**src/rtl/iob_ethoc_iob2wb_pkg.sv**
```systemverilog
// rtl/iob_ethoc_iob2wb_pkg.sv - shared ethoc defines: bridge states, error word, default widths
package iob_ethoc_iob2wb_pkg;

  localparam int DEF_ADDR_W    = 12;
  localparam int DEF_DATA_W    = 32;
  localparam int DEF_TIMEOUT_W = 8;

  localparam logic [31:0] ERR_DATA = 32'hDEADBEEF;

  typedef enum logic [1:0] {
    ST_IDLE = 2'd0,
    ST_BUS  = 2'd1,
    ST_RESP = 2'd2
  } state_t;

endpackage

```
**src/rtl/iob_ethoc_iob2wb_if.sv**
```systemverilog
// rtl/iob_ethoc_iob2wb_if.sv - IOb native request side plus Wishbone B3 classic initiator side
interface iob_ethoc_iob2wb_if
  import iob_ethoc_iob2wb_pkg::*;
#(
  parameter int ADDR_W = DEF_ADDR_W,
  parameter int DATA_W = DEF_DATA_W
);

  logic                valid;
  logic [ADDR_W-1:0]   address;
  logic [DATA_W-1:0]   wdata;
  logic [DATA_W/8-1:0] wstrb;
  logic [DATA_W-1:0]   rdata;
  logic                ready;
  logic                err;

  logic [ADDR_W-1:0]   wb_adr_o;
  logic [DATA_W-1:0]   wb_dat_o;
  logic [DATA_W/8-1:0] wb_sel_o;
  logic                wb_we_o;
  logic                wb_cyc_o;
  logic                wb_stb_o;
  logic [DATA_W-1:0]   wb_dat_i;
  logic                wb_ack_i;
  logic                wb_err_i;

  // master: the bridge itself (IOb target, Wishbone initiator)
  modport master (
    input  valid, address, wdata, wstrb,
    output rdata, ready, err,
    output wb_adr_o, wb_dat_o, wb_sel_o, wb_we_o, wb_cyc_o, wb_stb_o,
    input  wb_dat_i, wb_ack_i, wb_err_i
  );

  // slave: the surroundings (IOb requester and Wishbone register slave)
  modport slave (
    output valid, address, wdata, wstrb,
    input  rdata, ready, err,
    input  wb_adr_o, wb_dat_o, wb_sel_o, wb_we_o, wb_cyc_o, wb_stb_o,
    output wb_dat_i, wb_ack_i, wb_err_i
  );

endinterface

```
**src/rtl/iob_ethoc_wb_tmr.sv**
```systemverilog
// rtl/iob_ethoc_wb_tmr.sv - Wishbone wait counter; done flags the last allowed bus cycle
module iob_ethoc_wb_tmr #(
  parameter int TIMEOUT_W = 8
) (
  input  logic clk_i,
  input  logic arst_i,
  input  logic clear,
  input  logic enable,
  output logic done
);

  // done while the counter holds 2^W-2, so the bus cycle lasts 2^W-1 clocks
  localparam logic [TIMEOUT_W-1:0] LAST = TIMEOUT_W'((64'd1 << TIMEOUT_W) - 64'd2);

  logic [TIMEOUT_W-1:0] cnt_q;

  always_ff @(posedge clk_i or posedge arst_i) begin
    if (arst_i) begin
      cnt_q <= '0;
    end else if (clear) begin
      cnt_q <= '0;
    end else if (enable) begin
      cnt_q <= cnt_q + 1'b1;
    end
  end

  assign done = (cnt_q == LAST);

endmodule

```
**src/rtl/iob_ethoc_iob2wb.sv**
```systemverilog
// rtl/iob_ethoc_iob2wb.sv - IOb native to Wishbone B3 classic bridge with timeout, registered outputs
module iob_ethoc_iob2wb
  import iob_ethoc_iob2wb_pkg::*;
#(
  parameter int ADDR_W    = DEF_ADDR_W,
  parameter int DATA_W    = DEF_DATA_W,
  parameter int TIMEOUT_W = DEF_TIMEOUT_W
) (
  input  logic                       clk_i,
  input  logic                       arst_i,
  iob_ethoc_iob2wb_if.master         bus
);

  localparam logic [DATA_W-1:0] ERR_WORD = DATA_W'(ERR_DATA);

  state_t              state_q, state_d;
  logic [ADDR_W-1:0]   adr_q, adr_d;
  logic [DATA_W-1:0]   dat_q, dat_d;
  logic [DATA_W/8-1:0] sel_q, sel_d;
  logic                we_q, we_d;
  logic                cyc_q, cyc_d;
  logic [DATA_W-1:0]   rdata_q, rdata_d;
  logic                err_q, err_d;
  logic                ready_q, ready_d;
  logic                tmr_clear, tmr_en, tmr_done;

  iob_ethoc_wb_tmr #(
    .TIMEOUT_W(TIMEOUT_W)
  ) u_tmr (
    .clk_i (clk_i),
    .arst_i(arst_i),
    .clear (tmr_clear),
    .enable(tmr_en),
    .done  (tmr_done)
  );

  always_comb begin
    state_d   = state_q;
    adr_d     = adr_q;
    dat_d     = dat_q;
    sel_d     = sel_q;
    we_d      = we_q;
    cyc_d     = cyc_q;
    rdata_d   = rdata_q;
    err_d     = err_q;
    ready_d   = 1'b0;
    tmr_clear = 1'b0;
    tmr_en    = 1'b0;

    case (state_q)
      ST_IDLE: begin
        if (bus.valid) begin
          adr_d     = bus.address;
          dat_d     = bus.wdata;
          we_d      = |bus.wstrb;
          sel_d     = (|bus.wstrb) ? bus.wstrb : '1;
          cyc_d     = 1'b1;
          tmr_clear = 1'b1;
          state_d   = ST_BUS;
        end
      end
      ST_BUS: begin
        tmr_en = 1'b1;
        // slave error beats ack; timeout only when the slave stays silent
        if (bus.wb_err_i) begin
          rdata_d = ERR_WORD;
          err_d   = 1'b1;
          cyc_d   = 1'b0;
          state_d = ST_RESP;
        end else if (bus.wb_ack_i) begin
          rdata_d = we_q ? '0 : bus.wb_dat_i;
          err_d   = 1'b0;
          cyc_d   = 1'b0;
          state_d = ST_RESP;
        end else if (tmr_done) begin
          rdata_d = ERR_WORD;
          err_d   = 1'b1;
          cyc_d   = 1'b0;
          state_d = ST_RESP;
        end
      end
      ST_RESP: begin
        ready_d = 1'b1;
        state_d = ST_IDLE;
      end
      default: begin
        cyc_d   = 1'b0;
        state_d = ST_IDLE;
      end
    endcase
  end

  always_ff @(posedge clk_i or posedge arst_i) begin
    if (arst_i) begin
      state_q <= ST_IDLE;
      adr_q   <= '0;
      dat_q   <= '0;
      sel_q   <= '0;
      we_q    <= 1'b0;
      cyc_q   <= 1'b0;
      rdata_q <= '0;
      err_q   <= 1'b0;
      ready_q <= 1'b0;
    end else begin
      state_q <= state_d;
      adr_q   <= adr_d;
      dat_q   <= dat_d;
      sel_q   <= sel_d;
      we_q    <= we_d;
      cyc_q   <= cyc_d;
      rdata_q <= rdata_d;
      err_q   <= err_d;
      ready_q <= ready_d;
    end
  end

  assign bus.wb_adr_o = adr_q;
  assign bus.wb_dat_o = dat_q;
  assign bus.wb_sel_o = sel_q;
  assign bus.wb_we_o  = we_q;
  assign bus.wb_cyc_o = cyc_q;
  assign bus.wb_stb_o = cyc_q;
  assign bus.rdata    = rdata_q;
  assign bus.err      = err_q;
  assign bus.ready    = ready_q;

endmodule
```
**src/flat_wrapper.sv**
```systemverilog
// flat-port wrapper written by rule: the top's interface ports become plain ports
module iob_ethoc_iob2wb_flat import iob_ethoc_iob2wb_pkg::*;
#(
  parameter int ADDR_W    = DEF_ADDR_W,
  parameter int DATA_W    = DEF_DATA_W,
  parameter int TIMEOUT_W = DEF_TIMEOUT_W
)
  (clk_i, arst_i, bus_valid, bus_address, bus_wdata, bus_wstrb, bus_rdata, bus_ready, bus_err, bus_wb_adr_o, bus_wb_dat_o, bus_wb_sel_o, bus_wb_we_o, bus_wb_cyc_o, bus_wb_stb_o, bus_wb_dat_i, bus_wb_ack_i, bus_wb_err_i);
  iob_ethoc_iob2wb_if #(.ADDR_W(ADDR_W), .DATA_W(DATA_W)) bus_i ();
  input  logic clk_i;
  input  logic arst_i;
  input wire logic [$bits(bus_i.valid)-1:0] bus_valid;
  input wire logic [$bits(bus_i.address)-1:0] bus_address;
  input wire logic [$bits(bus_i.wdata)-1:0] bus_wdata;
  input wire logic [$bits(bus_i.wstrb)-1:0] bus_wstrb;
  output wire logic [$bits(bus_i.rdata)-1:0] bus_rdata;
  output wire logic [$bits(bus_i.ready)-1:0] bus_ready;
  output wire logic [$bits(bus_i.err)-1:0] bus_err;
  output wire logic [$bits(bus_i.wb_adr_o)-1:0] bus_wb_adr_o;
  output wire logic [$bits(bus_i.wb_dat_o)-1:0] bus_wb_dat_o;
  output wire logic [$bits(bus_i.wb_sel_o)-1:0] bus_wb_sel_o;
  output wire logic [$bits(bus_i.wb_we_o)-1:0] bus_wb_we_o;
  output wire logic [$bits(bus_i.wb_cyc_o)-1:0] bus_wb_cyc_o;
  output wire logic [$bits(bus_i.wb_stb_o)-1:0] bus_wb_stb_o;
  input wire logic [$bits(bus_i.wb_dat_i)-1:0] bus_wb_dat_i;
  input wire logic [$bits(bus_i.wb_ack_i)-1:0] bus_wb_ack_i;
  input wire logic [$bits(bus_i.wb_err_i)-1:0] bus_wb_err_i;
  assign bus_i.valid = bus_valid;
  assign bus_i.address = bus_address;
  assign bus_i.wdata = bus_wdata;
  assign bus_i.wstrb = bus_wstrb;
  assign bus_rdata = bus_i.rdata;
  assign bus_ready = bus_i.ready;
  assign bus_err = bus_i.err;
  assign bus_wb_adr_o = bus_i.wb_adr_o;
  assign bus_wb_dat_o = bus_i.wb_dat_o;
  assign bus_wb_sel_o = bus_i.wb_sel_o;
  assign bus_wb_we_o = bus_i.wb_we_o;
  assign bus_wb_cyc_o = bus_i.wb_cyc_o;
  assign bus_wb_stb_o = bus_i.wb_stb_o;
  assign bus_i.wb_dat_i = bus_wb_dat_i;
  assign bus_i.wb_ack_i = bus_wb_ack_i;
  assign bus_i.wb_err_i = bus_wb_err_i;
  iob_ethoc_iob2wb #(.ADDR_W(ADDR_W), .DATA_W(DATA_W), .TIMEOUT_W(TIMEOUT_W)) u_core (.clk_i(clk_i), .arst_i(arst_i), .bus(bus_i));
endmodule
```
**config.mk**
```make
export PLATFORM = asap7
export DESIGN_NAME = iob_ethoc_iob2wb_flat
export DESIGN_NICKNAME = d
export VERILOG_FILES = /design/src/rtl/iob_ethoc_iob2wb_pkg.sv /design/src/rtl/iob_ethoc_iob2wb_if.sv /design/src/rtl/iob_ethoc_wb_tmr.sv /design/src/rtl/iob_ethoc_iob2wb.sv /design/src/flat_wrapper.sv
export SDC_FILE = /design/constraint.sdc
export NUM_CORES = 1
export LEC_CHECK = 0
export BUFFER_PORTS_ARGS = -buffer_cell BUFx2_ASAP7_75t_R
export CORE_ASPECT_RATIO = 1.2
export CORE_UTILIZATION = 35
export CORNER = BC
export DETAILED_ROUTE_END_ITERATION = 16
export PLACE_DENSITY = 0.65
export SYNTH_ARGS = -nofsm -noshare
export SYNTH_HDL_FRONTEND = slang
export SYNTH_SLANG_ARGS = --single-unit
```
**constraint.sdc**
```tcl
# times in ps, capacitances in fF
create_clock -name clk_i -period 275 [get_ports clk_i]
set_clock_uncertainty 20 [all_clocks]
set_input_delay 68.75 -clock clk_i [delete_from_list [all_inputs] [get_ports clk_i]]
set_output_delay 68.75 -clock clk_i [all_outputs]
set_load 1 [all_outputs]
```
==> results of run 1 <==
Yosys cell counts (all sizes together) (7+ instances only):
cell	count	share of area (%)
AO21	7	0.98
NAND2	27	3.8
AND3	7	0.98
OR2	47	6.6
AO32	9	1.7
AOI22	24	5.6
BUF	27	3.8
DFFASRHQN	94	57
INV	95	6.6
OA21	49	8.0
sequential cells by signal, indices dropped and copies added (netlist names):
name and count:
u_core.bus.err 1, u_core.bus.rdata 32, u_core.bus.ready 1, u_core.bus.wb_adr_o 12
u_core.bus.wb_cyc_o 1, u_core.bus.wb_dat_o 32, u_core.bus.wb_sel_o 4, u_core.bus.wb_we_o 1
u_core.state_q 2, u_core.u_tmr.cnt_q 8
where the power goes:
group	internal (mW)	total (mW)	switching [mW]
sequential	0.724	0.826	0.102
clock	0.111	0.290	0.179
combinational	0.370	0.697	0.327
total	1.21	1.81	0.608
layout make-up:
cell class	instances	area, um2	share of cell area (%)
flip-flops and latches	94	35.6	43.1
multi-input cells	199	20.5	24.8
repair buffers	179	13.5	16.4
inverters	95	4.17	5.04
tie cells	94	4.11	4.97
well taps	108	3.15	3.81
clock buffers	11	1.17	1.41
clock inverters	4	0.394	0.476
critical path: stages (launching register included):
cell	delay (ps)
DFFASRHQNx1	62
OR3x1	30
OR5x1	41
AO21x1	20
BUFx6f	20
AO32x1	39
metal layers:
metal / global-route usage (%) / share of wire [%] / up-vias
M7: 0 / 0 / -
M6: 0 / 0 / 0
M5: 3.80 / 7.4 / 0
M4: 2.36 / 8.7 / 119
M3: 15.0 / 51 / 291
M2: 14.0 / 33 / 2475
M1: - / - / 1718
per-stage QoR:
stage                     instance area (um2)  cells  power (mW)  setup slack, ps
after floorplan                          66.8    509        1.29             14.4
after global placement                   81.2    769        1.54             37.1
after detailed placement                 81.2    769        1.54             39.2
after CTS                                82.7    784        1.83             35.8
after global routing                     82.7    784        1.88             14.0
final                                    82.7    784        1.81             15.4
worst max path at each step:
stage / from / end / slack (ps)
after floorplan: arst_i / u_core.bus.err / 14
after global placement: u_core.u_tmr.cnt_q[4] / u_core.bus.rdata[8] / 37
after detailed placement: u_core.u_tmr.cnt_q[4] / u_core.bus.rdata[29] / 39
after CTS: u_core.u_tmr.cnt_q[4] / u_core.bus.rdata[8] / 36
after global routing: u_core.u_tmr.cnt_q[4] / u_core.bus.rdata[8] / 14
final: u_core.u_tmr.cnt_q[4] / u_core.bus.rdata[8] / 15
logic make-up (layout without fill, tap and decap cells):
| kind of cell | Yosys count | in the layout |
|---|---|---|
| other | 1 | 94 |
| buffers and inverters | 122 | 289 |
| XOR/XNOR | 1 | 1 |
| flip-flops | 94 | 94 |
| AO/OA/AOI/OAI | 99 | 99 |
| AND/OR/NAND/NOR | 99 | 99 |
==> flow_metrics.tcl, run 1 <==
set metrics [dict create \
    whs_path_depth 3 \
    hp-class "input port to flip-flop" \
    power_density_nw_per_um2 21900 \
    cap_violations 0 \
    drive_gt1_share_pct 44.4 \
    synth_cell_type_count 25 \
    cts_hold_buf 0 \
    core_um2 177 \
    synthXorXnorAreaFrac_pct 0.256 \
    ys_ff_latch 94 \
    crit_required_ps 299 \
    relSlewSlack_pct 58.2 \
    crit_path_start_kind "flip-flop" \
    synthAdderAreaFrac_pct 0 \
    grt_overflow_total 0 \
    r2r-start "u_core.u_tmr.cnt_q[4]" \
    p_leak_nw 40.6 \
    final.period_utilization_pct 94.4 \
    wl_per_cell_um 1.76 \
    fin_setup_tns_ps 0 \
    status "completed" \
    min_from "bus_wb_dat_i[31]" \
    grt_max_degree 50 \
    setup_viol_count_final 0 \
    fp.dieH_um 16.7 \
    synth-compound-area-share_pct 18.4 \
    layout_common_cells "170 x BUFx2, 94 x INVx1, 94 x DFFASRHQNx1, 94 x TIEHIx1, 49 x OA21x2" \
    crit_type "flip-flop to flip-flop" \
    post-dp-hpwl_mm 1.05 \
    ctsResizeCount 0 \
    peakVddDrop_v 0.00463 \
    cts_buffers 9 \
    ant_nets 0 \
    wl_m3_um 706 \
    worstSetupEndpointType "flip-flop" \
    fmax_ghz 3.85 \
    grt_pass1_vias 4571 \
    fill_cells 927 \
    reg2reg_slack_ps 15 \
    dieArea_um2 237 \
    clock_path_buffers 2 \
    drt_iter0_drc 100 \
    rsz0062_at_grt "false" \
    via_count 4603 \
    syn_to_final_growth_pct 31.8 \
    routabilityCongestion 0.555 \
    clockRootBuffer "BUFx4" \
    clk_latency_ps 48 \
    grt_pass1_wl_mm 2.17 \
    mostFrequentLayoutCell "BUFx2" \
    drc 0 \
    cts_tree "built" \
    arrival_ps 283 \
    period_needed_ps 260 \
    ys_seq_area_share_pct 56.8 \
    syn_area_per_cell_um2 0.151 \
    clock-sinks 94 \
    drt-m2-wl_um 452 \
    synth_warnings 1 \
    cts.htree.levels 3 \
    num_io_pins 170 \
    synthSimpleGateAreaFrac_pct 14.1 \
    final_core_util_pct 46.7 \
    portBuffers 169 \
    placement_rows 54 \
    critPathMaxFanout 33 \
    dominantRegCellSynth "DFFASRHQNx1" \
    worst_pin_slew_ps 134 \
    diodes 0 \
    syn_area_um2 62.8 \
    initial_utilization_pct 35.4 \
    clk_pin_slew_ps 22 \
    finalWirelength_mm 1.38 \
    slew_viol_final 0 \
    r2r_end "u_core.bus.rdata[8]" \
    synthArstFlopShare_pct 100 \
    viasPerCell 5.87 \
    timing.hold.ws_ps 10.7 \
    r2r_cells 5 \
    grt.total_usage_pct 7.17 \
    die_w_um 14.2 \
    dr.pass1.iters 3 \
    postSynthCellCount 416 \
    synth_comb_area_leader "compound AO/OA/AOI/OAI gates" \
    nNetsFinal 757 \
    hold-path-endpoint "u_core.bus.rdata[31]" \
    hold_viol_final 0 \
    postCtsSetupRepairBufs 0 \
    wl_m4_um 121 \
]
(Power assumes the default switching activity.)
==> inputs of run 2 (changes only) <==
--- a/config.mk
+++ b/config.mk
@@ -10,7 +10,6 @@
 export CORE_UTILIZATION = 35
 export CORNER = BC
 export DETAILED_ROUTE_END_ITERATION = 16
-export PLACE_DENSITY = 0.65
 export SYNTH_ARGS = -nofsm -noshare
 export SYNTH_HDL_FRONTEND = slang
 export SYNTH_SLANG_ARGS = --single-unit
==> constraint.sdc (replaced) <==
# times in ps, capacitances in fF
create_clock -name clk_i -period 230 [get_ports clk_i]
set_clock_uncertainty 20 [all_clocks]
set_input_delay 57.5 -clock clk_i [delete_from_list [all_inputs] [get_ports clk_i]]
set_output_delay 57.5 -clock clk_i [all_outputs]
set_load 1 [all_outputs]
==> flow_metrics.tcl, run 2 (synthesis results as in run 1) <==
set metrics [dict create \
    arrival_ps 246 \
    ctsResizeCount 0 \
    drive_gt1_share_pct 47.6 \
    finalWirelength_mm 1.40 \
    peakVddDrop_v 0.00517 \
    cts.htree.levels 3 \
    diodes 0 \
    place_area_um2 81.7 \
    period_needed_ps 221 \
    hp-class "input port to asynchronous set/reset pin" \
    setup_viol_count_final 0 \
    clk_pin_slew_ps 21 \
    crit_required_ps 254 \
    routabilityCongestion 0.557 \
    placement_rows 54 \
    viasPerCell 5.72 \
    worst_pin_slew_ps 131 \
    mostFrequentLayoutCell "BUFx2" \
    initial_utilization_pct 35.4 \
    cts_buffers 9 \
    portBuffers 169 \
    relSlewSlack_pct 59.1 \
    dr.pass1.iters 3 \
    syn_to_final_growth_pct 37.2 \
    r2r_cells 5 \
    cap_violations 0 \
    p_leak_nw 43.3 \
    clock-sinks 94 \
    final.period_utilization_pct 96.3 \
    status "completed" \
    grt_max_degree 64 \
    layout_common_cells "204 x BUFx2, 94 x INVx1, 94 x DFFASRHQNx1, 94 x TIEHIx1, 49 x OA21x2" \
    grt_pass1_wl_mm 2.17 \
    clk_latency_ps 49 \
    power_density_nw_per_um2 26100 \
    dieArea_um2 237 \
    clockRootBuffer "BUFx4" \
    crit_path_start_kind "flip-flop" \
    crit_type "flip-flop to flip-flop" \
    slew_viol_final 0 \
    num_io_pins 170 \
    fp.dieH_um 16.7 \
    fmax_ghz 4.52 \
    wl_per_cell_um 1.70 \
    post-dp-hpwl_mm 1.06 \
    cts_tree "built" \
    ant_nets 0 \
    critPathMaxFanout 15 \
    drt_iter0_drc 95 \
    via_count 4720 \
    grt_overflow_total 0 \
    fin_setup_tns_ps 0 \
    postCtsSetupRepairBufs 0 \
    core_um2 177 \
    hold_viol_final 0 \
    clock_path_buffers 2 \
    drc 0 \
    grt.total_usage_pct 7.26 \
    final_cell_area_um2 86.1 \
    worstSetupEndpointType "flip-flop" \
    grt_pass1_vias 4608 \
    die_w_um 14.2 \
    nNetsFinal 797 \
    rsz0062_at_grt "false" \
]
[run 2: changes by cell type in the layout (fill, tap and decap cells not counted)]
| cell | change |
|---|---|
| INVx5 | -2 |
| BUFx12 | +3 |
| BUFx3 | +6 |
| BUFx8 | -1 |
| BUFx2 | +34 |
| INVx3 | +1 |
[run 2: per-layer routing]
layer	wire (um)	GRT usage (%)	vias to the layer above
M7	0	0	-
M6	0	0	0
M5	115	4.36	0
M4	144	3.32	115
M3	671	13.7	291
M2	471	14.7	2515
M1	-	-	1799
[run 2: worst paths after layout]
path,slack [ps],start,to
max reg2reg,9,u_core.u_tmr.cnt_q[6],u_core.bus.rdata[14]
max,9,u_core.u_tmr.cnt_q[6],u_core.bus.rdata[14]
min reg2reg,18,u_core.bus.rdata[21],u_core.bus.rdata[21]
max in group asynchronous,141,arst_i,u_core.bus.rdata[7]
min,2,arst_i,u_core.bus.wb_dat_o[21]
min in group clk_i,4,bus_wstrb[3],u_core.bus.wb_sel_o[3]
[run 2: timing repair]
| action | 4_1_cts | 5_1_grt |
|---|---|---|
| endpoints found under the hold margin | 23 | 11 |
| setup endpoints to repair | 0 | 0 |
| hold buffers | 23 | 11 |
[run 2: worst max-delay path, stage by stage (launching register included)]
cell         delay [ps]
DFFASRHQNx1          47
OR3x1                26
OR5x1                42
AO21x1               23
BUFx3                25
AO32x1               30
[run 2: final cells by class]
cell class	count	area, um2
fillers	966	91.0
clock buffers	13	1.69
well taps	108	3.15
repair buffers	219	16.5
tie cells	94	4.11
inverters	95	4.17
multi-input cells	199	20.5
flip-flops and latches	94	35.6
clock inverters	3	0.262
[run 2: report_power, final]
part	leakage, nW	switching [mW]	internal [mW]
combinational	30.5	0.407	0.461
sequential	11.2	0.110	0.866
clock	1.61	0.213	0.195
total	43.3	0.729	1.52
[run 2: per-stage QoR]
| stage | utilization (%) | cells | hold slack, ps | total power [mW] | setup WS (ps) |
|---|---|---|---|---|---|
| 2_1_floorplan | - | 509 | 17.1 | 1.54 | 10.8 |
| 3_3_place_gp | 46.1 | 775 | 18.5 | 1.85 | 19.5 |
| 3_5_place_dp | 46.1 | 775 | 18.6 | 1.85 | 16.2 |
| 4_1_cts | 48.2 | 814 | 0.00130 | 2.26 | 12.7 |
| 5_1_grt | 48.6 | 825 | 0.120 | 2.33 | 4.30 |
| 6_report | 48.6 | 825 | 2.44 | 2.25 | 8.54 |
